==> config.mk <==
export PLATFORM = ihp-sg13g2
export DESIGN_NAME = sdiv_seq_ctrl
export DESIGN_NICKNAME = d
export VERILOG_FILES = /design/src/rtl/sdiv_pkg.sv /design/src/rtl/sdiv_step.sv /design/src/rtl/sdiv_seq_ctrl.sv
export SDC_FILE = /design/constraint.sdc
export NUM_CORES = 1
export LEC_CHECK = 0
export BUFFER_PORTS_ARGS = -buffer_cell sg13g2_buf_4
export CORE_MARGIN = 20
export CORE_UTILIZATION = 29
export DETAILED_ROUTE_END_ITERATION = 10
export SLEW_MARGIN = 20
export SYNTH_ARGS = -nofsm -noshare
export SYNTH_HDL_FRONTEND = slang
export SYNTH_HIERARCHICAL = 1
export SYNTH_SLANG_ARGS = --single-unit
==> constraint.sdc <==
create_clock -name clk -period 2.1 [get_ports clk]
set_clock_uncertainty 0.2 [all_clocks]
set_input_delay 0.42 -clock clk [delete_from_list [all_inputs] [get_ports clk]]
set_output_delay 0.42 -clock clk [all_outputs]
set_load 0.03 [all_outputs]
==> src/rtl/sdiv_pkg.sv <==
// sdiv_pkg: state encoding, default width and magnitude helper shared by the signed divider.
package sdiv_pkg;

    typedef enum logic [2:0] {IDLE, LOAD, ITER, FIX, DONE} sdiv_state_e;

    localparam int DW_DEF = 16;
    localparam int MAG_W  = 64;

    // Callers sign-extend to MAG_W and keep the low DW bits, so the most-negative value maps cleanly.
    function automatic logic [MAG_W-1:0] abs_mag(input logic [MAG_W-1:0] v);
        return v[MAG_W-1] ? -v : v;
    endfunction

endpackage

==> src/rtl/sdiv_step.sv <==
// sdiv_step: one restoring shift-subtract iteration, producing a single quotient bit.
module sdiv_step #(
    parameter int DW = 16
) (
    input  logic [DW:0]   rem_i,
    input  logic [DW-1:0] q_i,
    input  logic [DW-1:0] dvs_i,
    output logic [DW:0]   rem_o,
    output logic [DW-1:0] q_o
);
    logic [DW+1:0] rem_sh;
    logic [DW:0]   trial;
    logic          ge;

    // The compare uses the full shifted width; the subtraction result always fits DW+1 bits when kept.
    always_comb begin
        rem_sh = {rem_i, q_i[DW-1]};
        ge     = (rem_sh >= {2'b00, dvs_i});
        trial  = rem_sh[DW:0] - {1'b0, dvs_i};
        rem_o  = ge ? trial : rem_sh[DW:0];
        q_o    = {q_i[DW-2:0], ge};
    end

endmodule

==> src/rtl/sdiv_seq_ctrl.sv <==
// sdiv_seq_ctrl: start/done sequencer for a signed restoring divider, one quotient bit per cycle.
// Build option SDIV_RESIDUE_SIGN_EN gives the residue the dividend's sign (C truncated division).
module sdiv_seq_ctrl
    import sdiv_pkg::*;
#(
    parameter int  DW    = DW_DEF,
    localparam int CNT_W = $clog2(DW) + 1
) (
    input  logic          clk,
    input  logic          rst,
    input  logic          start,
    input  logic [DW-1:0] dividend,
    input  logic [DW-1:0] divisor,
    output logic          busy,
    output logic          done,
    output logic [DW-1:0] quotient,
    output logic [DW-1:0] residue,
    output logic          div_by_zero,
    output logic          overflow
);
    localparam logic [DW-1:0] Q_MIN = {1'b1, {(DW-1){1'b0}}};

    sdiv_state_e      state_q, state_d;
    logic [DW-1:0]    opa_q, opa_d, opb_q, opb_d, dmag_q, dmag_d, q_q, q_d;
    logic [DW-1:0]    quot_q, quot_d, res_q, res_d;
    logic [DW:0]      rem_q, rem_d;
    logic [CNT_W-1:0] cnt_q, cnt_d;
    logic             dvd_neg_q, dvd_neg_d, dvs_neg_q, dvs_neg_d;
    logic             busy_q, busy_d, done_q, done_d, dbz_q, dbz_d, ovf_q, ovf_d;
    logic [DW-1:0]    dvd_abs, dvs_abs, rem_lo, res_fix, res_dbz, step_q;
    logic [DW:0]      step_rem;

    assign dvd_abs = DW'(abs_mag({{(MAG_W-DW){opa_q[DW-1]}}, opa_q}));
    assign dvs_abs = DW'(abs_mag({{(MAG_W-DW){opb_q[DW-1]}}, opb_q}));
    assign rem_lo  = rem_q[DW-1:0];

`ifdef SDIV_RESIDUE_SIGN_EN
    assign res_fix = dvd_neg_q ? -rem_lo : rem_lo;
    assign res_dbz = opa_q;
`else
    assign res_fix = rem_lo;
    assign res_dbz = dvd_abs;
`endif

    sdiv_step #(.DW(DW)) u_step (
        .rem_i (rem_q),
        .q_i   (q_q),
        .dvs_i (dmag_q),
        .rem_o (step_rem),
        .q_o   (step_q)
    );

    always_comb begin
        state_d   = state_q;
        opa_d     = opa_q;
        opb_d     = opb_q;
        dmag_d    = dmag_q;
        q_d       = q_q;
        rem_d     = rem_q;
        cnt_d     = cnt_q;
        dvd_neg_d = dvd_neg_q;
        dvs_neg_d = dvs_neg_q;
        quot_d    = quot_q;
        res_d     = res_q;
        dbz_d     = dbz_q;
        ovf_d     = ovf_q;
        case (state_q)
            IDLE: if (start) begin
                opa_d   = dividend;
                opb_d   = divisor;
                dbz_d   = 1'b0;
                ovf_d   = 1'b0;
                state_d = LOAD;
            end
            LOAD: begin
                dvd_neg_d = opa_q[DW-1];
                dvs_neg_d = opb_q[DW-1];
                q_d       = dvd_abs;
                dmag_d    = dvs_abs;
                rem_d     = '0;
                cnt_d     = CNT_W'(DW);
                if (opb_q == '0) begin
                    quot_d  = '1;
                    res_d   = res_dbz;
                    dbz_d   = 1'b1;
                    state_d = DONE;
                end else begin
                    state_d = ITER;
                end
            end
            ITER: begin
                rem_d = step_rem;
                q_d   = step_q;
                cnt_d = cnt_q - CNT_W'(1);
                if (cnt_q == CNT_W'(1)) state_d = FIX;
            end
            FIX: begin
                // Only most-negative / -1 yields a same-sign magnitude of 2^(DW-1); report it raw.
                if (q_q == Q_MIN && dvd_neg_q == dvs_neg_q) begin
                    quot_d = q_q;
                    ovf_d  = 1'b1;
                end else begin
                    quot_d = (dvd_neg_q ^ dvs_neg_q) ? -q_q : q_q;
                end
                res_d   = res_fix;
                state_d = DONE;
            end
            DONE:    state_d = IDLE;
            default: state_d = IDLE;
        endcase
        busy_d = (state_d == LOAD) || (state_d == ITER) || (state_d == FIX);
        done_d = (state_d == DONE);
    end

    always_ff @(posedge clk or negedge rst) begin
        if (!rst) begin
            state_q   <= IDLE;
            opa_q     <= '0;
            opb_q     <= '0;
            dmag_q    <= '0;
            q_q       <= '0;
            rem_q     <= '0;
            cnt_q     <= '0;
            dvd_neg_q <= 1'b0;
            dvs_neg_q <= 1'b0;
            quot_q    <= '0;
            res_q     <= '0;
            busy_q    <= 1'b0;
            done_q    <= 1'b0;
            dbz_q     <= 1'b0;
            ovf_q     <= 1'b0;
        end else begin
            state_q   <= state_d;
            opa_q     <= opa_d;
            opb_q     <= opb_d;
            dmag_q    <= dmag_d;
            q_q       <= q_d;
            rem_q     <= rem_d;
            cnt_q     <= cnt_d;
            dvd_neg_q <= dvd_neg_d;
            dvs_neg_q <= dvs_neg_d;
            quot_q    <= quot_d;
            res_q     <= res_d;
            busy_q    <= busy_d;
            done_q    <= done_d;
            dbz_q     <= dbz_d;
            ovf_q     <= ovf_d;
        end
    end

    assign busy        = busy_q;
    assign done        = done_q;
    assign quotient    = quot_q;
    assign residue     = res_q;
    assign div_by_zero = dbz_q;
    assign overflow    = ovf_q;

endmodule

==> ihp-sg13g2_excerpts/config.mk <==
# From ihp-sg13g2/config.mk (excerpt)
# A value set with ?= is a default, which the design's own settings replace.
export DONT_USE_CELLS += \
sg13g2_lgcp_1 \
sg13g2_sighold \
sg13g2_slgcp_1 \
sg13g2_dfrbp_2
export CORE_MARGIN ?= 17.5
export PLACE_DENSITY ?= 0.65
export MIN_ROUTING_LAYER    ?= Metal2
export MAX_ROUTING_LAYER    ?= Metal5
==> ihp-sg13g2_excerpts/tech.lef <==
# From ihp-sg13g2/lef/sg13g2_tech.lef (excerpt)
LAYER Metal1
  TYPE ROUTING ;
  DIRECTION HORIZONTAL ;
  PITCH 0.42 ;
  WIDTH 0.16 ;
END Metal1
LAYER Metal2
  TYPE ROUTING ;
  DIRECTION VERTICAL ;
  PITCH 0.48 ;
  WIDTH 0.20 ;
END Metal2
LAYER Metal3
  TYPE ROUTING ;
  DIRECTION HORIZONTAL ;
  PITCH 0.42 ;
  WIDTH 0.20 ;
END Metal3
LAYER Metal4
  TYPE ROUTING ;
  DIRECTION VERTICAL ;
  PITCH 0.48 ;
  WIDTH 0.20 ;
END Metal4
LAYER Metal5
  TYPE ROUTING ;
  DIRECTION HORIZONTAL ;
  PITCH 0.42 ;
  WIDTH 0.20 ;
END Metal5
# From ihp-sg13g2/lef/sg13g2_stdcell.lef (excerpt)
SITE CoreSite
  CLASS CORE ;
  SIZE 0.48 BY 3.78 ;
END CoreSite
==> ihp-sg13g2_excerpts/setRC.tcl <==
# From ihp-sg13g2/setRC.tcl (excerpt)
# Resistance in kohm and capacitance in pF, per um of wire. Final timing uses extracted values instead.
set_layer_rc -layer Metal2 -resistance 2.53519E-03 -capacitance 1.69121E-04
set_layer_rc -layer Metal3 -resistance 1.54329E-03 -capacitance 1.82832E-04
set_layer_rc -layer Metal4 -resistance 6.31424E-04 -capacitance 1.66454E-04
set_layer_rc -layer Metal5 -resistance 6.84051E-04 -capacitance 8.57431E-05
set_wire_rc -signal -resistance 2.07259E-03 -capacitance 1.73072E-04
set_wire_rc -clock -resistance 2.48603E-03 -capacitance 1.44812E-04
==> ihp-sg13g2_excerpts/cells.lib <==
/* Parts of the Liberty data used for synthesis and timing (excerpt, values as in the source). It
   holds, for a selection of cell families, the type with the most instances after synthesis (run
   1). Some cells of the worst setup path after layout (run 1) are included. Delay tables are given
   for some arcs of that path, cut to the rows and columns near its slews and loads. Of an arc's
   conditions, only those that set its delay on the path are kept. Everything else is left out. */
/* ihp-sg13g2/lib/sg13g2_stdcell_typ_1p20V_25C.lib */
library (sg13g2_stdcell_typ_1p20V_25C) {
  delay_model : table_lookup;
  capacitive_load_unit (1,pf);
  leakage_power_unit : "1pW";
  time_unit : "1ns";
  voltage_unit : "1V";
  nom_temperature : 25;
  nom_voltage : 1.2;
  operating_conditions (sg13g2_stdcell_typ_1p20V_25C) {
    process : 1;
    temperature : 25;
    voltage : 1.2;
  }
  lu_table_template (TIMING_DELAY_7x7ds1) {
    variable_1 : input_net_transition;
    variable_2 : total_output_net_capacitance;
  }
  cell (sg13g2_a21oi_1) {
    area : 9.072;
    pin (Y) {
      direction : "output";
      function : "!((A1*A2)+B1)";
      timing () {
        related_pin : "A1";
        timing_sense : negative_unate;
        timing_type : combinational;
        cell_rise (TIMING_DELAY_7x7ds1) {
          index_1 ("0.0186, 0.0966, 0.174");
          index_2 ("0.001, 0.0234");
          values ( \
            "0.0469102, 0.178703", \
            "0.0726478, 0.211162", \
            "0.0867366, 0.238452" \
          );
        }
      }
    }
    pin (A1) {
      direction : "input";
      capacitance : 0.00301392;
    }
    pin (A2) {
      direction : "input";
      capacitance : 0.00304949;
    }
    pin (B1) {
      direction : "input";
      capacitance : 0.00287829;
    }
  }
  cell (sg13g2_buf_2) {
    area : 9.072;
    pin (X) {
      direction : "output";
      function : "A";
      timing () {
        related_pin : "A";
        timing_sense : positive_unate;
        timing_type : combinational;
        cell_fall (TIMING_DELAY_7x7ds1) {
          index_1 ("0.0186, 0.0966");
          index_2 ("0.001, 0.0468");
          values ( \
            "0.0610477, 0.122568", \
            "0.0973287, 0.160149" \
          );
        }
      }
    }
    pin (A) {
      direction : "input";
      capacitance : 0.00261926;
    }
  }
  cell (sg13g2_dfrbpq_1) {
    area : 48.9888;
    cell_leakage_power : 510.516;
    pin (Q) {
      direction : "output";
      function : "IQ";
      timing () {
        related_pin : "CLK";
        timing_sense : non_unate;
        timing_type : rising_edge;
        cell_rise (TIMING_DELAY_7x7ds1) {
          index_1 ("0.0186, 0.0966, 0.174");
          index_2 ("0.001, 0.0234, 0.039");
          values ( \
            "0.156312, 0.221556, 0.264872", \
            "0.193883, 0.259702, 0.303134", \
            "0.219552, 0.28525, 0.328671" \
          );
        }
      }
    }
    pin (CLK) {
      direction : "input";
      capacitance : 0.00276968;
    }
    pin (D) {
      direction : "input";
      capacitance : 0.00141962;
    }
    pin (RESET_B) {
      direction : "input";
      capacitance : 0.00508666;
    }
    ff (IQ,IQN) {
      clear : "RESET_B'";
      clocked_on : "CLK";
      next_state : "D";
    }
  }
  cell (sg13g2_inv_1) {
    area : 5.4432;
    cell_leakage_power : 63.0032;
    pin (Y) {
      direction : "output";
      function : "!(A)";
    }
    pin (A) {
      direction : "input";
      capacitance : 0.00286745;
    }
  }
  cell (sg13g2_nand2_1) {
    area : 7.2576;
    cell_leakage_power : 81.2456;
    pin (Y) {
      direction : "output";
      function : "!(A*B)";
    }
    pin (A) {
      direction : "input";
      capacitance : 0.00288593;
    }
    pin (B) {
      direction : "input";
      capacitance : 0.00297812;
    }
  }
  cell (sg13g2_nor2b_1) {
    area : 9.072;
    pin (Y) {
      direction : "output";
      function : "!(A+!B_N)";
      timing () {
        related_pin : "A";
        timing_sense : negative_unate;
        timing_type : combinational;
        cell_fall (TIMING_DELAY_7x7ds1) {
          index_1 ("0.0186, 0.0966");
          index_2 ("0.001, 0.0234");
          values ( \
            "0.0218649, 0.0737125", \
            "0.0430792, 0.119788" \
          );
        }
      }
    }
    pin (A) {
      direction : "input";
      capacitance : 0.00292348;
    }
    pin (B_N) {
      direction : "input";
      capacitance : 0.00226593;
    }
  }
  cell (sg13g2_o21ai_1) {
    area : 9.072;
    cell_leakage_power : 126.64;
    pin (Y) {
      direction : "output";
      function : "!((A1+A2)*B1)";
    }
    pin (A1) {
      direction : "input";
      capacitance : 0.00337155;
    }
    pin (A2) {
      direction : "input";
      capacitance : 0.0033406;
    }
    pin (B1) {
      direction : "input";
      capacitance : 0.00320963;
    }
  }
  cell (sg13g2_xnor2_1) {
    area : 14.5152;
    pin (Y) {
      direction : "output";
      function : "!(A^B)";
      timing () {
        related_pin : "B";
        timing_sense : positive_unate;
        timing_type : combinational;
        when : "A";
        cell_fall (TIMING_DELAY_7x7ds1) {
          index_1 ("0.0186, 0.0966");
          index_2 ("0.001, 0.0234");
          values ( \
            "0.0719399, 0.16319", \
            "0.103958, 0.197621" \
          );
        }
      }
    }
    pin (A) {
      direction : "input";
      capacitance : 0.00562179;
    }
    pin (B) {
      direction : "input";
      capacitance : 0.00508831;
    }
  }
}
# Cells and area after synthesis (run 1), for the excerpt's cell types
[synth_cell_usage]
columns = ["lib_cell", "count", "total_area_um2"]
rows = [
  ["dfrbpq_1", 126, 6172.6],
  ["o21ai_1", 76, 689.5],
  ["nand2_1", 65, 471.7],
  ["inv_1", 61, 332.0],
  ["xnor2_1", 39, 566.1],
  ["a21oi_1", 22, 199.6],
  ["nor2b_1", 14, 127.0],
  ["buf_2", 11, 99.8],
  ["other types (29)", 372, 4258.1],
  ["all cells", 786, 12916.4],
]

# Cell delays on the worst setup path of the routed design (run 1)
# With extracted wires. A load is pins plus wire; the timer also models wire resistance, so a delay can differ from the table's value at that load.
[layout_launch]
kind = "register to register"
launch_clk_at_ns = 0.3603
[layout_path_arcs]
columns = ["lib_cell", "pins", "edge_in_out", "input_wire_delay_ns", "input_transition_ns", "load_pF", "cell_delay_ns"]
rows = [
  ["dfrbpq_1", "CLK->Q", "rise->rise", 0.0000, 0.0228, 0.0085, 0.1801],
  ["buf_4", "A->X", "rise->rise", 0.0001, 0.0443, 0.0403, 0.1166],
  ["nor2b_1", "A->Y", "rise->fall", 0.0001, 0.0555, 0.0124, 0.0643],
  ["a21oi_1", "A2->Y", "fall->rise", 0.0001, 0.0511, 0.0075, 0.1052],
  ["a221oi_1", "C1->Y", "rise->fall", 0.0000, 0.0910, 0.0033, 0.0559],
  ["buf_2", "A->X", "fall->fall", 0.0000, 0.0724, 0.0141, 0.1039],
  ["nor4_2", "A->Y", "fall->rise", 0.0003, 0.0350, 0.0057, 0.1445],
  ["or4_1", "D->X", "rise->rise", 0.0001, 0.1137, 0.0109, 0.1296],
  ["nand3_1", "B->Y", "rise->fall", 0.0002, 0.0562, 0.0095, 0.1184],
  ["buf_1", "A->X", "fall->fall", 0.0001, 0.1113, 0.0112, 0.1152],
  ["a21oi_1", "A1->Y", "fall->rise", 0.0001, 0.0453, 0.0064, 0.0881],
  ["mux2_1", "S->X", "rise->fall", 0.0001, 0.0809, 0.0094, 0.1899],
  ["xnor2_1", "B->Y", "fall->fall", 0.0001, 0.0522, 0.0042, 0.0989],
  ["a22oi_1", "A1->Y", "fall->rise", 0.0000, 0.0544, 0.0044, 0.0875],
  ["inv_1", "A->Y", "rise->fall", 0.0000, 0.0893, 0.0021, 0.0416],
]
[layout_capture]
arrival_ns = 2.0014
required_ns = 2.1502
slack_ns = 0.1488

==> flow_metrics.tcl, run 1 <==
set metrics [dict create \
    preCtsSetupSlack_ps 58.9 \
    finalWorstSetupSlack_ps 149 \
    clk_latency_ps 370 \
    tritoncts "built" \
    detail_route.iter0.violations 303 \
    cts_buffer_depth 3 \
    vias 6017 \
    regToRegSetupSlack_ps 150 \
    syn_area_sq_um 12900 \
    yosys.area.top_type "dfrbpq_1" \
    setup-tns-final_ps 0 \
    nWellTaps 0 \
    final_max_slew_viol_count 0 \
    grt_start_max_net_pins 17 \
    average_cell_area_after_synthesis_sq_um 16.4 \
    critPathArrivalTime_ps 2000 \
    yosysWarnings 4 \
    timing.max_slew.rel_slack 0.816 \
    design.portCount 71 \
    synthesized_net_count 821 \
    ys_seq_elements 126 \
    timing.hold.worst_path_depth 2 \
    synth.distinct_cells 37 \
    layout_worst_path_cycle_share 0.929 \
    layout.nets 985 \
    detailedRoute.firstPassIterationCount 5 \
    place.gp.congestion 0.499 \
    insertedDiodeCount 0 \
    timing_worst_setup_path_type "flop to flop" \
    synth_top_area_frac 0.478 \
    die_width_um 251 \
    clock_tree.htree_level_count 5 \
    floorplan.die.height_um 251 \
    design.die.area_sq_um 63000 \
    core.rowCount 55 \
    slowest_delay_ps 190 \
    grt_overflow 0 \
    vias_cell 6.33 \
    drcViolationCount 0 \
    yosysSeqAreaShare 0.478 \
    start_kind "flop" \
    post_cts_hold_buffer_count 0 \
    postSynthCellCount 786 \
    p_per_area_nw_per_um2 882 \
    drt.antenna.violating_nets 0 \
    cpMostUsedCell "a21oi_1" \
    layout-area-overhead-vs-synth_pct 22.1 \
    kind_of_end_point_of_the_critical_path "flop" \
    tritoncts_buffer_count 49 \
    number_of_input_and_output_port_buffers_inserted 70 \
    place.detailed.hpwl_um 21000 \
    finalHoldViolCount 0 \
    first_global_vias 6047 \
    start_util 0.295 \
    antenna_found_initial 0 \
    violations "fanout limit" \
    number_of_max_fanout_violations_in_the_final_report 1 \
    clock-sinks 126 \
    final_layout_size_suffix_gt1_frac 0.179 \
    clock_tree_root_driver_cell "buf_8" \
    worst_r2r_path_depth 14 \
    cp_data_required_time_ps 2150 \
    core_area_sq_um 43800 \
    vdd.ir_drop.worst_mv 12.5 \
    outcome "complete, but fails checks" \
    synth_top_cells_by_area "dfrbpq_1, mux2_1, o21ai_1, a22oi_1, xnor2_1" \
    global_route_wire_length_before_repair_um 40600 \
    cp_max_fo 8 \
    gr-usage-all-layers 0.0561 \
    detail_route.wirelength_um 26400 \
    static-leakage-power_nw 1860 \
    worstMarginPinSlew_ps 460 \
    worstHoldPathType "input pin to flop" \
    max_freq_mhz 512 \
    cpMaxStageDelayCell "mux2_1" \
    layout_min_cycle_time_ps 1950 \
    worstPathCellList "buf_4 > nor2b_1 > a21oi_1 > a221oi_1 > buf_2 > nor4_2 > or4_1 > nand3_1 > buf_1 > a21oi_1 > mux2_1 > xnor2_1 > a22oi_1 > inv_1" \
    report.final.setup_viol 0 \
    drv.max_cap_violation_count 0 \
    dr_wl_cell_um 27.8 \
    clk_pin_slew_ps 20 \
]
-- critical path: cells and delay by family, from the launching register on --
| family | cells | cell delay [ps] |
|---|---|---|
| XOR/XNOR | 1 | 100 |
| multiplexers | 1 | 190 |
| AND/OR/NAND/NOR | 4 | 450 |
| AO/OA/AOI/OAI | 4 | 350 |
| flip-flops | 1 | 180 |
| buffers and inverters | 4 | 380 |
-- synth_stat cells --
master	number
a21o_1	8
a21oi_1	22
a21oi_2	1
a221oi_1	20
a22oi_1	55
and2_1	12
and3_1	3
and4_1	1
buf_1	38
buf_2	11
buf_4	5
buf_8	3
dfrbpq_1	126
inv_1	61
mux2_1	39
nand2_1	65
nand2_2	11
nand2b_1	22
nand2b_2	2
nand3_1	17
nand3b_1	2
nand4_1	11
nor2_1	44
nor2_2	1
nor2b_1	14
nor2b_2	1
nor3_1	9
nor3_2	2
nor4_1	10
nor4_2	4
o21ai_1	76
or2_1	11
or2_2	2
or3_1	4
or4_1	1
xnor2_1	39
xor2_1	33
-- layer usage --
metal / routed length (um) / global-route usage
Metal2: 12900 / 0.127
Metal4: 608 / 0
Metal3: 12900 / 0.100
Metal5: 0 / 0
-- final timing paths --
check	from	end
worst max-delay path	q_q[15]$_DFFE_PN0P_	rem_q[12]$_DFFE_PN0P_
worst min-delay path	divisor[4]	opb_q[4]$_DFFE_PN0P_
worst max register to register	q_q[15]$_DFFE_PN0P_	rem_q[12]$_DFFE_PN0P_
worst min register to register	overflow$_DFFE_PN0P_	overflow$_DFFE_PN0P_
max in group asynchronous	rst	quotient[13]$_DFFE_PN0P_
min in group asynchronous	rst	q_q[13]$_DFFE_PN0P_
-- power breakdown --
group          internal [mW]  total, mW  switching, mW
combinational           2.37       5.25           2.88
sequential              4.79       5.52          0.732
clock                   2.26       3.14          0.886
total                   9.41       13.9           4.50
-- logic make-up (layout without fill, tap and decap cells) --
| family | count (synthesis) | count (layout) | share of synthesized area |
|---|---|---|---|
| and+or+nand+nor | 249 | 249 | 0.174 |
| AOI/OAI and AO/OA | 182 | 182 | 0.146 |
| DFF | 126 | 126 | 0.478 |
| buffers and inverters | 118 | 282 | 0.0659 |
| xor gates and xnor gates | 72 | 72 | 0.0809 |
| muxes | 39 | 39 | 0.0548 |
-- layout make-up --
cell class	count	area, sq um
clock inverter	2	10.9
timing repair buffer	170	1800
clock buffer	49	1500
sequential	126	6180
multi-input combinational	542	5940
inverter	61	332
fill	2779	28000
-- metrics by stage --
stage	instances	utilization	area (sq um)	hold WS, ps	total power [mW]
after CTS	943	0.357	15600	2.39	13.8
after global placement	891	0.322	14100	82.0	10.6
final	950	0.360	15800	37.7	13.9
after floorplan	786	-	12900	72.1	9.13
after global routing	950	0.360	15800	1.60	14.8
after detailed placement	892	0.322	14100	84.0	10.7
-- flip-flops by register name (all words and copies together) (netlist names), 5 cells and up --
| name | cells |
|---|---|
| rem_q | 17 |
| dmag_q | 16 |
| opa_q | 16 |
| opb_q | 16 |
| q_q | 16 |
| quotient | 16 |
| residue | 16 |
| cnt_q | 5 |
-- layout by cell type (no fill, tap or decap), types with 12 or more instances in the layout --
master	count
nand2b_1	21
mux2_1	39
o21ai_1	76
inv_1	63
nand3_1	17
a221oi_1	20
dfrbpq_1	121
buf_4	73
xor2_1	33
a22oi_1	55
xnor2_1	39
nor2b_1	13
and2_1	12
nor2_1	44
nand2_1	65
buf_1	86
buf_16	16
a21oi_1	22
buf_8	34
-- repair_timing --
action | 4_1_cts | 5_1_grt
setup endpoints to repair | 0 | 15
gates resized for setup | 0 | 20
setup buffers | 0 | 7
No activity file was read; power rests on OpenSTA's default activity.
==> run 2, diff against run 1 <==
==> constraint.sdc (replaced) <==
create_clock -name clk -period 1.65 [get_ports clk]
set_clock_uncertainty 0.2 [all_clocks]
set_input_delay 0.33 -clock clk [delete_from_list [all_inputs] [get_ports clk]]
set_output_delay 0.33 -clock clk [all_outputs]
set_load 0.03 [all_outputs]
==> run 2 against run 1 <==
Compared with the run above:
- the run ends with fanout limit, setup timing unresolved
- cell area rose by 8.8%
- largest power group is now combinational logic
- combinational power is 44% higher
- largest cell class unchanged
- highest routed layer is now Metal5
- power up 33%
==> flow_metrics.tcl, run 2 (synthesis gave the netlist of run 1 again) <==
set metrics [dict create \
    core.rowCount 55 \
    layout.cells.most_common "buf_1" \
    place.detailed.hpwl_um 22300 \
    first_global_vias 6528 \
    placement.cell_area_sq_um 14900 \
    max_freq_mhz 509 \
    global_route_wire_length_before_repair_um 44200 \
    final_max_slew_viol_count 0 \
    insertedDiodeCount 0 \
    antenna_found_initial 0 \
    detailedRoute.firstPassIterationCount 5 \
    final_layout_size_suffix_gt1_frac 0.185 \
    outcome "complete, but fails checks" \
    kind_of_end_point_of_the_critical_path "flop" \
    number_of_max_fanout_violations_in_the_final_report 1 \
    clock_tree.htree_level_count 5 \
    report.final.setup_viol 18 \
    vdd.ir_drop.worst_mv 18.4 \
    layout-area-overhead-vs-synth_pct 32.8 \
    floorplan.die.height_um 251 \
    reg2reg_launch_point "q_q[15]$_DFFE_PN0P_" \
    grt_overflow 0 \
    worstHoldPathType "input pin to flop" \
    timing.max_slew.rel_slack 0.857 \
    start_kind "flop" \
    clk_pin_slew_ps 20 \
    metal2Wirelength_um 14100 \
    tritoncts_buffer_count 49 \
    timing_worst_setup_path_type "flop to flop" \
    design.portCount 71 \
    drt.antenna.violating_nets 0 \
    die_width_um 251 \
    detail_route.iter0.violations 301 \
    nWellTaps 0 \
    critPathArrivalTime_ps 2020 \
    post_layout_nonfiller_instances 1082 \
    setup-tns-final_ps -4180 \
    tritoncts "built" \
    slowest_delay_ps 200 \
    top_layer_used "Metal5" \
    most-common-layout-cells "buf_1, dfrbpq_1, o21ai_1, buf_4, nand2_1" \
    regToRegSetupSlack_ps -310 \
    clock_tree_root_driver_cell "buf_8" \
    layout_min_cycle_time_ps 1960 \
    worstPathCellList "nand2b_2 > buf_1 > buf_2 > a221oi_1 > o21ai_1 > a22oi_1 > nor3_2 > nor3_1 > a221oi_1 > mux2_1 > xnor2_1 > a22oi_1 > inv_1" \
    seqPwrFrac 0.372 \
    layout.nets 1115 \
    core_area_sq_um 43800 \
    fillCellCount 2719 \
    reg2reg_to "rem_q[13]$_DFFE_PN0P_" \
    dr_wl_cell_um 26.0 \
    dr_wl_metal3_um 13400 \
    share_comb_of_total_power 0.409 \
    timing.hold.worst_endpoint "state_q[0]$_DFF_PN0_" \
    vias_cell 5.84 \
    start_util 0.295 \
    hold-worst-slack_ps 59.8 \
    static-leakage-power_nw 1790 \
    timing.hold.worst_path_depth 4 \
    netSwitchingPower_mw 5.98 \
    gr-usage-all-layers 0.0606 \
    drcViolationCount 0 \
    violations "fanout limit, setup timing" \
    layout_worst_path_cycle_share 1.19 \
    register_with_the_highest_flop_count "rem_q" \
    grt_start_max_net_pins 17 \
    placedCellCount 985 \
    internal_power_mw 12.5 \
    clock_power_share 0.220 \
    clk_latency_ps 370 \
    hp-start "start" \
    detail_route.wirelength_um 28200 \
    number_of_input_and_output_port_buffers_inserted 70 \
    netSwitchingFraction 0.324 \
    worst_r2r_path_depth 13 \
    final_design_area_no_fill_sq_um 17200 \
    cp_max_fo 4 \
    worstMarginPinSlew_ps 358 \
    p_per_area_nw_per_um2 1080 \
    routed-wl-metal4_um 595 \
    place.gp.congestion 0.501 \
    design.die.area_sq_um 63000 \
    setup_repair_after_global_routing_missed_its_margin "true" \
    cpMaxStageDelayCell "mux2_1" \
    layout.core_utilization 0.392 \
    cts_buffer_depth 3 \
    vias 6319 \
    drv.max_cap_violation_count 0 \
    finalHoldViolCount 0 \
    clock-sinks 126 \
    largest_register_ffs 17 \
    cp_data_required_time_ps 1700 \
    finalWorstSetupSlack_ps -315 \
]
-- run 2: changes by cell type in the layout (fill, tap and decap cells not counted), sizes merged --
cell,before,now
buf,219,319
dlygate4sd3,0,32
-- run 2: power by group through the flow --
stage               Clock (mW)  Combinational (mW)  Sequential, mW
CTS                       4.08                7.47            6.86
finish                    4.05                7.55            6.86
global placement             0                7.17            6.87
detailed placement           0                7.26            6.88
floorplan                    0                4.53            7.11
global route              4.26                8.32            7.01
-- run 2: worst max-delay path by stage --
stage	cells after the start	endpoint	start	slack, ps
floorplan	13	rem_q[5]$_DFFE_PN0P_	q_q[15]$_DFFE_PN0P_	-210
global placement	12	rem_q[11]$_DFFE_PN0P_	dmag_q[2]$_DFFE_PN0P_	-320
detailed placement	12	rem_q[11]$_DFFE_PN0P_	dmag_q[2]$_DFFE_PN0P_	-370
CTS	13	rem_q[11]$_DFFE_PN0P_	rem_q[0]$_DFFE_PN0P_	-320
global route	12	rem_q[11]$_DFFE_PN0P_	q_q[15]$_DFFE_PN0P_	-450
finish	13	rem_q[13]$_DFFE_PN0P_	q_q[15]$_DFFE_PN0P_	-310
-- run 2: through the flow --
stage	setup WS, ps	total power, mW
4_1_cts	-317	18.4
5_1_grt	-453	19.6
3_3_place_gp	-325	14.0
2_1_floorplan	-211	11.6
6_report	-315	18.5
3_5_place_dp	-374	14.1
-- run 2: per-layer routing --
layer | up-vias | global-route usage
Metal1 | 3403 | -
Metal2 | 2809 | 0.140
Metal3 | 105 | 0.104
Metal4 | 2 | 0.000905
Metal5 | - | 0
-- run 2: cell type report --
cell class | count | area (sq um) | share of cell area
flip-flops and latches | 126 | 6190 | 0.361
multi-input cells | 542 | 5950 | 0.346
clock inverters | 2 | 10.9 | 0.000634
inverters | 61 | 334 | 0.0195
repair buffers | 300 | 3160 | 0.184
clock buffers | 51 | 1520 | 0.0885
-- run 2: critical path: cells and delay by family, from the launching register on --
| kind | cells | cell delay, ps |
|---|---|---|
| and+or+nand+nor | 3 | 330 |
| xor gates and xnor gates | 1 | 100 |
| muxes | 1 | 200 |
| AOI/OAI and AO/OA | 5 | 620 |
| buffers and inverters | 3 | 210 |
| DFF | 1 | 190 |
-- run 2: repair_timing --
item,CTS,global route
resized for setup,6,20
pin swaps,9,16
hold endpoints to repair,32,0
setup endpoints to repair,18,19
gates cloned,0,0
hold buffers,32,0
setup buffers,8,6
==> run 3, diff against run 2 <==
--- a/config.mk
+++ b/config.mk
@@ -5,9 +5,9 @@
 export SDC_FILE = /design/constraint.sdc
 export NUM_CORES = 1
 export LEC_CHECK = 0
-export BUFFER_PORTS_ARGS = -buffer_cell sg13g2_buf_4
+export BUFFER_PORTS_ARGS = -buffer_cell sg13g2_buf_1
 export CORE_MARGIN = 20
-export CORE_UTILIZATION = 29
+export CORE_UTILIZATION = 40
 export DETAILED_ROUTE_END_ITERATION = 10
 export SLEW_MARGIN = 20
 export SYNTH_ARGS = -nofsm -noshare
==> run 3 against run 2 <==
Compared with the run above:
- the run still ends with fanout limit, setup timing unresolved
- wire length shrank 3.1%
- clock power is essentially flat
- power shrank 0.21%
- largest cell class unchanged
==> flow_metrics.tcl, run 3 (synthesis gave the netlist of run 1 again) <==
set metrics [dict create \
    setup-tns-final_ps -4630 \
    number_of_max_fanout_violations_in_the_final_report 1 \
    detailedRoute.firstPassIterationCount 4 \
    worst_r2r_path_depth 13 \
    p_per_area_nw_per_um2 1090 \
    setup_repair_after_global_routing_missed_its_margin "true" \
    cp_data_required_time_ps 1710 \
    floorplan.die.height_um 220 \
    finalHoldViolCount 0 \
    netSwitchingPower_mw 5.94 \
    outcome "complete, but fails checks" \
    timing.max_slew.rel_slack 0.854 \
    core_area_sq_um 31200 \
    clk_latency_ps 380 \
    layout_worst_path_cycle_share 1.19 \
    tritoncts_buffer_count 49 \
    violations "fanout limit, setup timing" \
    seqCellArea_sq_um 6190 \
    final_design_area_no_fill_sq_um 16900 \
    grt_start_max_net_pins 17 \
    reg2reg_to "rem_q[14]$_DFFE_PN0P_" \
    cts_buffer_depth 3 \
    layout_min_cycle_time_ps 1960 \
    place.detailed.hpwl_um 20900 \
    worst_setup_endpoint "rem_q[14]$_DFFE_PN0P_" \
    nWellTaps 0 \
    largest_register_ffs 17 \
    die_width_um 220 \
    critPathArrivalTime_ps 2020 \
    reg2reg_launch_point "dmag_q[1]$_DFFE_PN0P_" \
    design.die.area_sq_um 48300 \
    internal_power_mw 12.5 \
    critical_path.startpoint "dmag_q[1]$_DFFE_PN0P_" \
    layout.nets 1148 \
    start_util 0.414 \
    fillCellCount 1704 \
    final_layout_size_suffix_gt1_frac 0.118 \
    worstHoldPathType "flop to flop" \
    fin_total_pwr_mw 18.4 \
    drcViolationCount 0 \
    global_route_wire_length_before_repair_um 42700 \
    design.portCount 71 \
    first_global_vias 6549 \
    multiInputGateArea_sq_um 5950 \
    start_kind "flop" \
    share_comb_of_total_power 0.408 \
    antenna_found_initial 0 \
    final_max_slew_viol_count 0 \
    clock_tree_root_driver_cell "buf_8" \
    timing_worst_setup_path_type "flop to flop" \
    report.final.setup_viol 18 \
    place.gp.congestion 0.508 \
    drt.antenna.violating_nets 0 \
    dr_wl_cell_um 24.5 \
    number_of_input_and_output_port_buffers_inserted 70 \
    cp_max_fo 6 \
    kind_of_end_point_of_the_critical_path "flop" \
    timing.hold.worst_path_depth 2 \
    drv.max_cap_violation_count 0 \
    regToRegSetupSlack_ps -310 \
    vias 6474 \
    vdd.ir_drop.worst_mv 21.7 \
    detail_route.wirelength_um 27300 \
    clk_pin_slew_ps 20 \
    gr-usage-all-layers 0.0765 \
    insertedDiodeCount 0 \
    layout.core_utilization 0.543 \
    vias_cell 5.81 \
    placement.cell_area_sq_um 14600 \
    max_freq_mhz 511 \
    core.rowCount 46 \
    grt_overflow 0 \
    seqPwrFrac 0.373 \
    tritoncts "built" \
    clock-sinks 126 \
    detail_route.iter0.violations 286 \
    netSwitchingFraction 0.322 \
    worstMarginPinSlew_ps 366 \
    clock_tree.htree_level_count 5 \
    layout.cells.most_common "buf_1" \
    finalWorstSetupSlack_ps -306 \
    register_with_the_highest_flop_count "rem_q" \
    layout-area-overhead-vs-synth_pct 31.2 \
    most-common-layout-cells "buf_1, dfrbpq_1, o21ai_1, inv_1, nand2_1" \
    clock_power_share 0.219 \
    static-leakage-power_nw 1020 \
]
## run 3: changes by cell type in the layout (fill, tap and decap cells not counted), sizes merged
cell | before | now
buf | 319 | 352
## run 3: power by group through the flow
stage / Clock, mW / Combinational (mW) / Sequential [mW]
detailed placement: 0 / 6.94 / 6.89
global placement: 0 / 6.87 / 6.87
finish: 4.03 / 7.52 / 6.87
floorplan: 0 / 4.53 / 7.11
global route: 4.27 / 8.28 / 7.02
CTS: 4.06 / 7.24 / 6.88
## run 3: cell type report
type,instances,area share
Sequential cell,126,0.365
Multi-Input combinational cell,542,0.351
Timing Repair Buffer,333,0.174
Clock buffer,51,0.0896
Inverter,61,0.0196
Clock inverter,2,0.000642
## run 3: timing repair
item | in CTS | in global routing
setup endpoints to repair | 18 | 21
setup buffers | 18 | 11
pin swaps | 17 | 27
hold buffers | 32 | 0
gates resized for setup | 19 | 15
hold endpoints to repair | 32 | 0
## run 3: how the worst min path moves through the flow
stage,end,from,slack (ps)
4_1_cts,state_q[0]$_DFF_PN0_,start,80
2_1_floorplan,cnt_q[3]$_DFFE_PN0P_,cnt_q[3]$_DFFE_PN0P_,70
3_5_place_dp,quotient[0]$_DFFE_PN0P_,quotient[0]$_DFFE_PN0P_,80
3_3_place_gp,overflow$_DFFE_PN0P_,overflow$_DFFE_PN0P_,80
6_report,quotient[8]$_DFFE_PN0P_,quotient[8]$_DFFE_PN0P_,90
5_1_grt,state_q[0]$_DFF_PN0_,start,60
## run 3: critical path, cell delays in order (launching register included)
cell	delay, ps
dfrbpq_1	260
nor2_1	70
o21ai_1	100
nand4_1	170
a21o_1	200
a221oi_1	200
nor3_2	60
nand2b_2	150
buf_2	120
buf_2	80
nand2_2	30
xnor2_1	90
a22oi_1	90
inv_1	40
## run 3: metrics by stage
step	hold slack, ps	worst slack, ps	cells
5_1_grt	59.4	-482	1115
4_1_cts	82.5	-223	1106
2_1_floorplan	72.1	-211	786
3_3_place_gp	75.2	-289	1002
3_5_place_dp	76.6	-280	1004
6_report	92.3	-306	1115
## run 3: per-layer routing
layer / track usage / wire [um] / vias up
Metal1: - / - / 3471
Metal2: 0.185 / 13900 / 2864
Metal3: 0.127 / 12600 / 139
Metal4: 0.0000918 / 817 / 0
Metal5: 0 / 0 / -
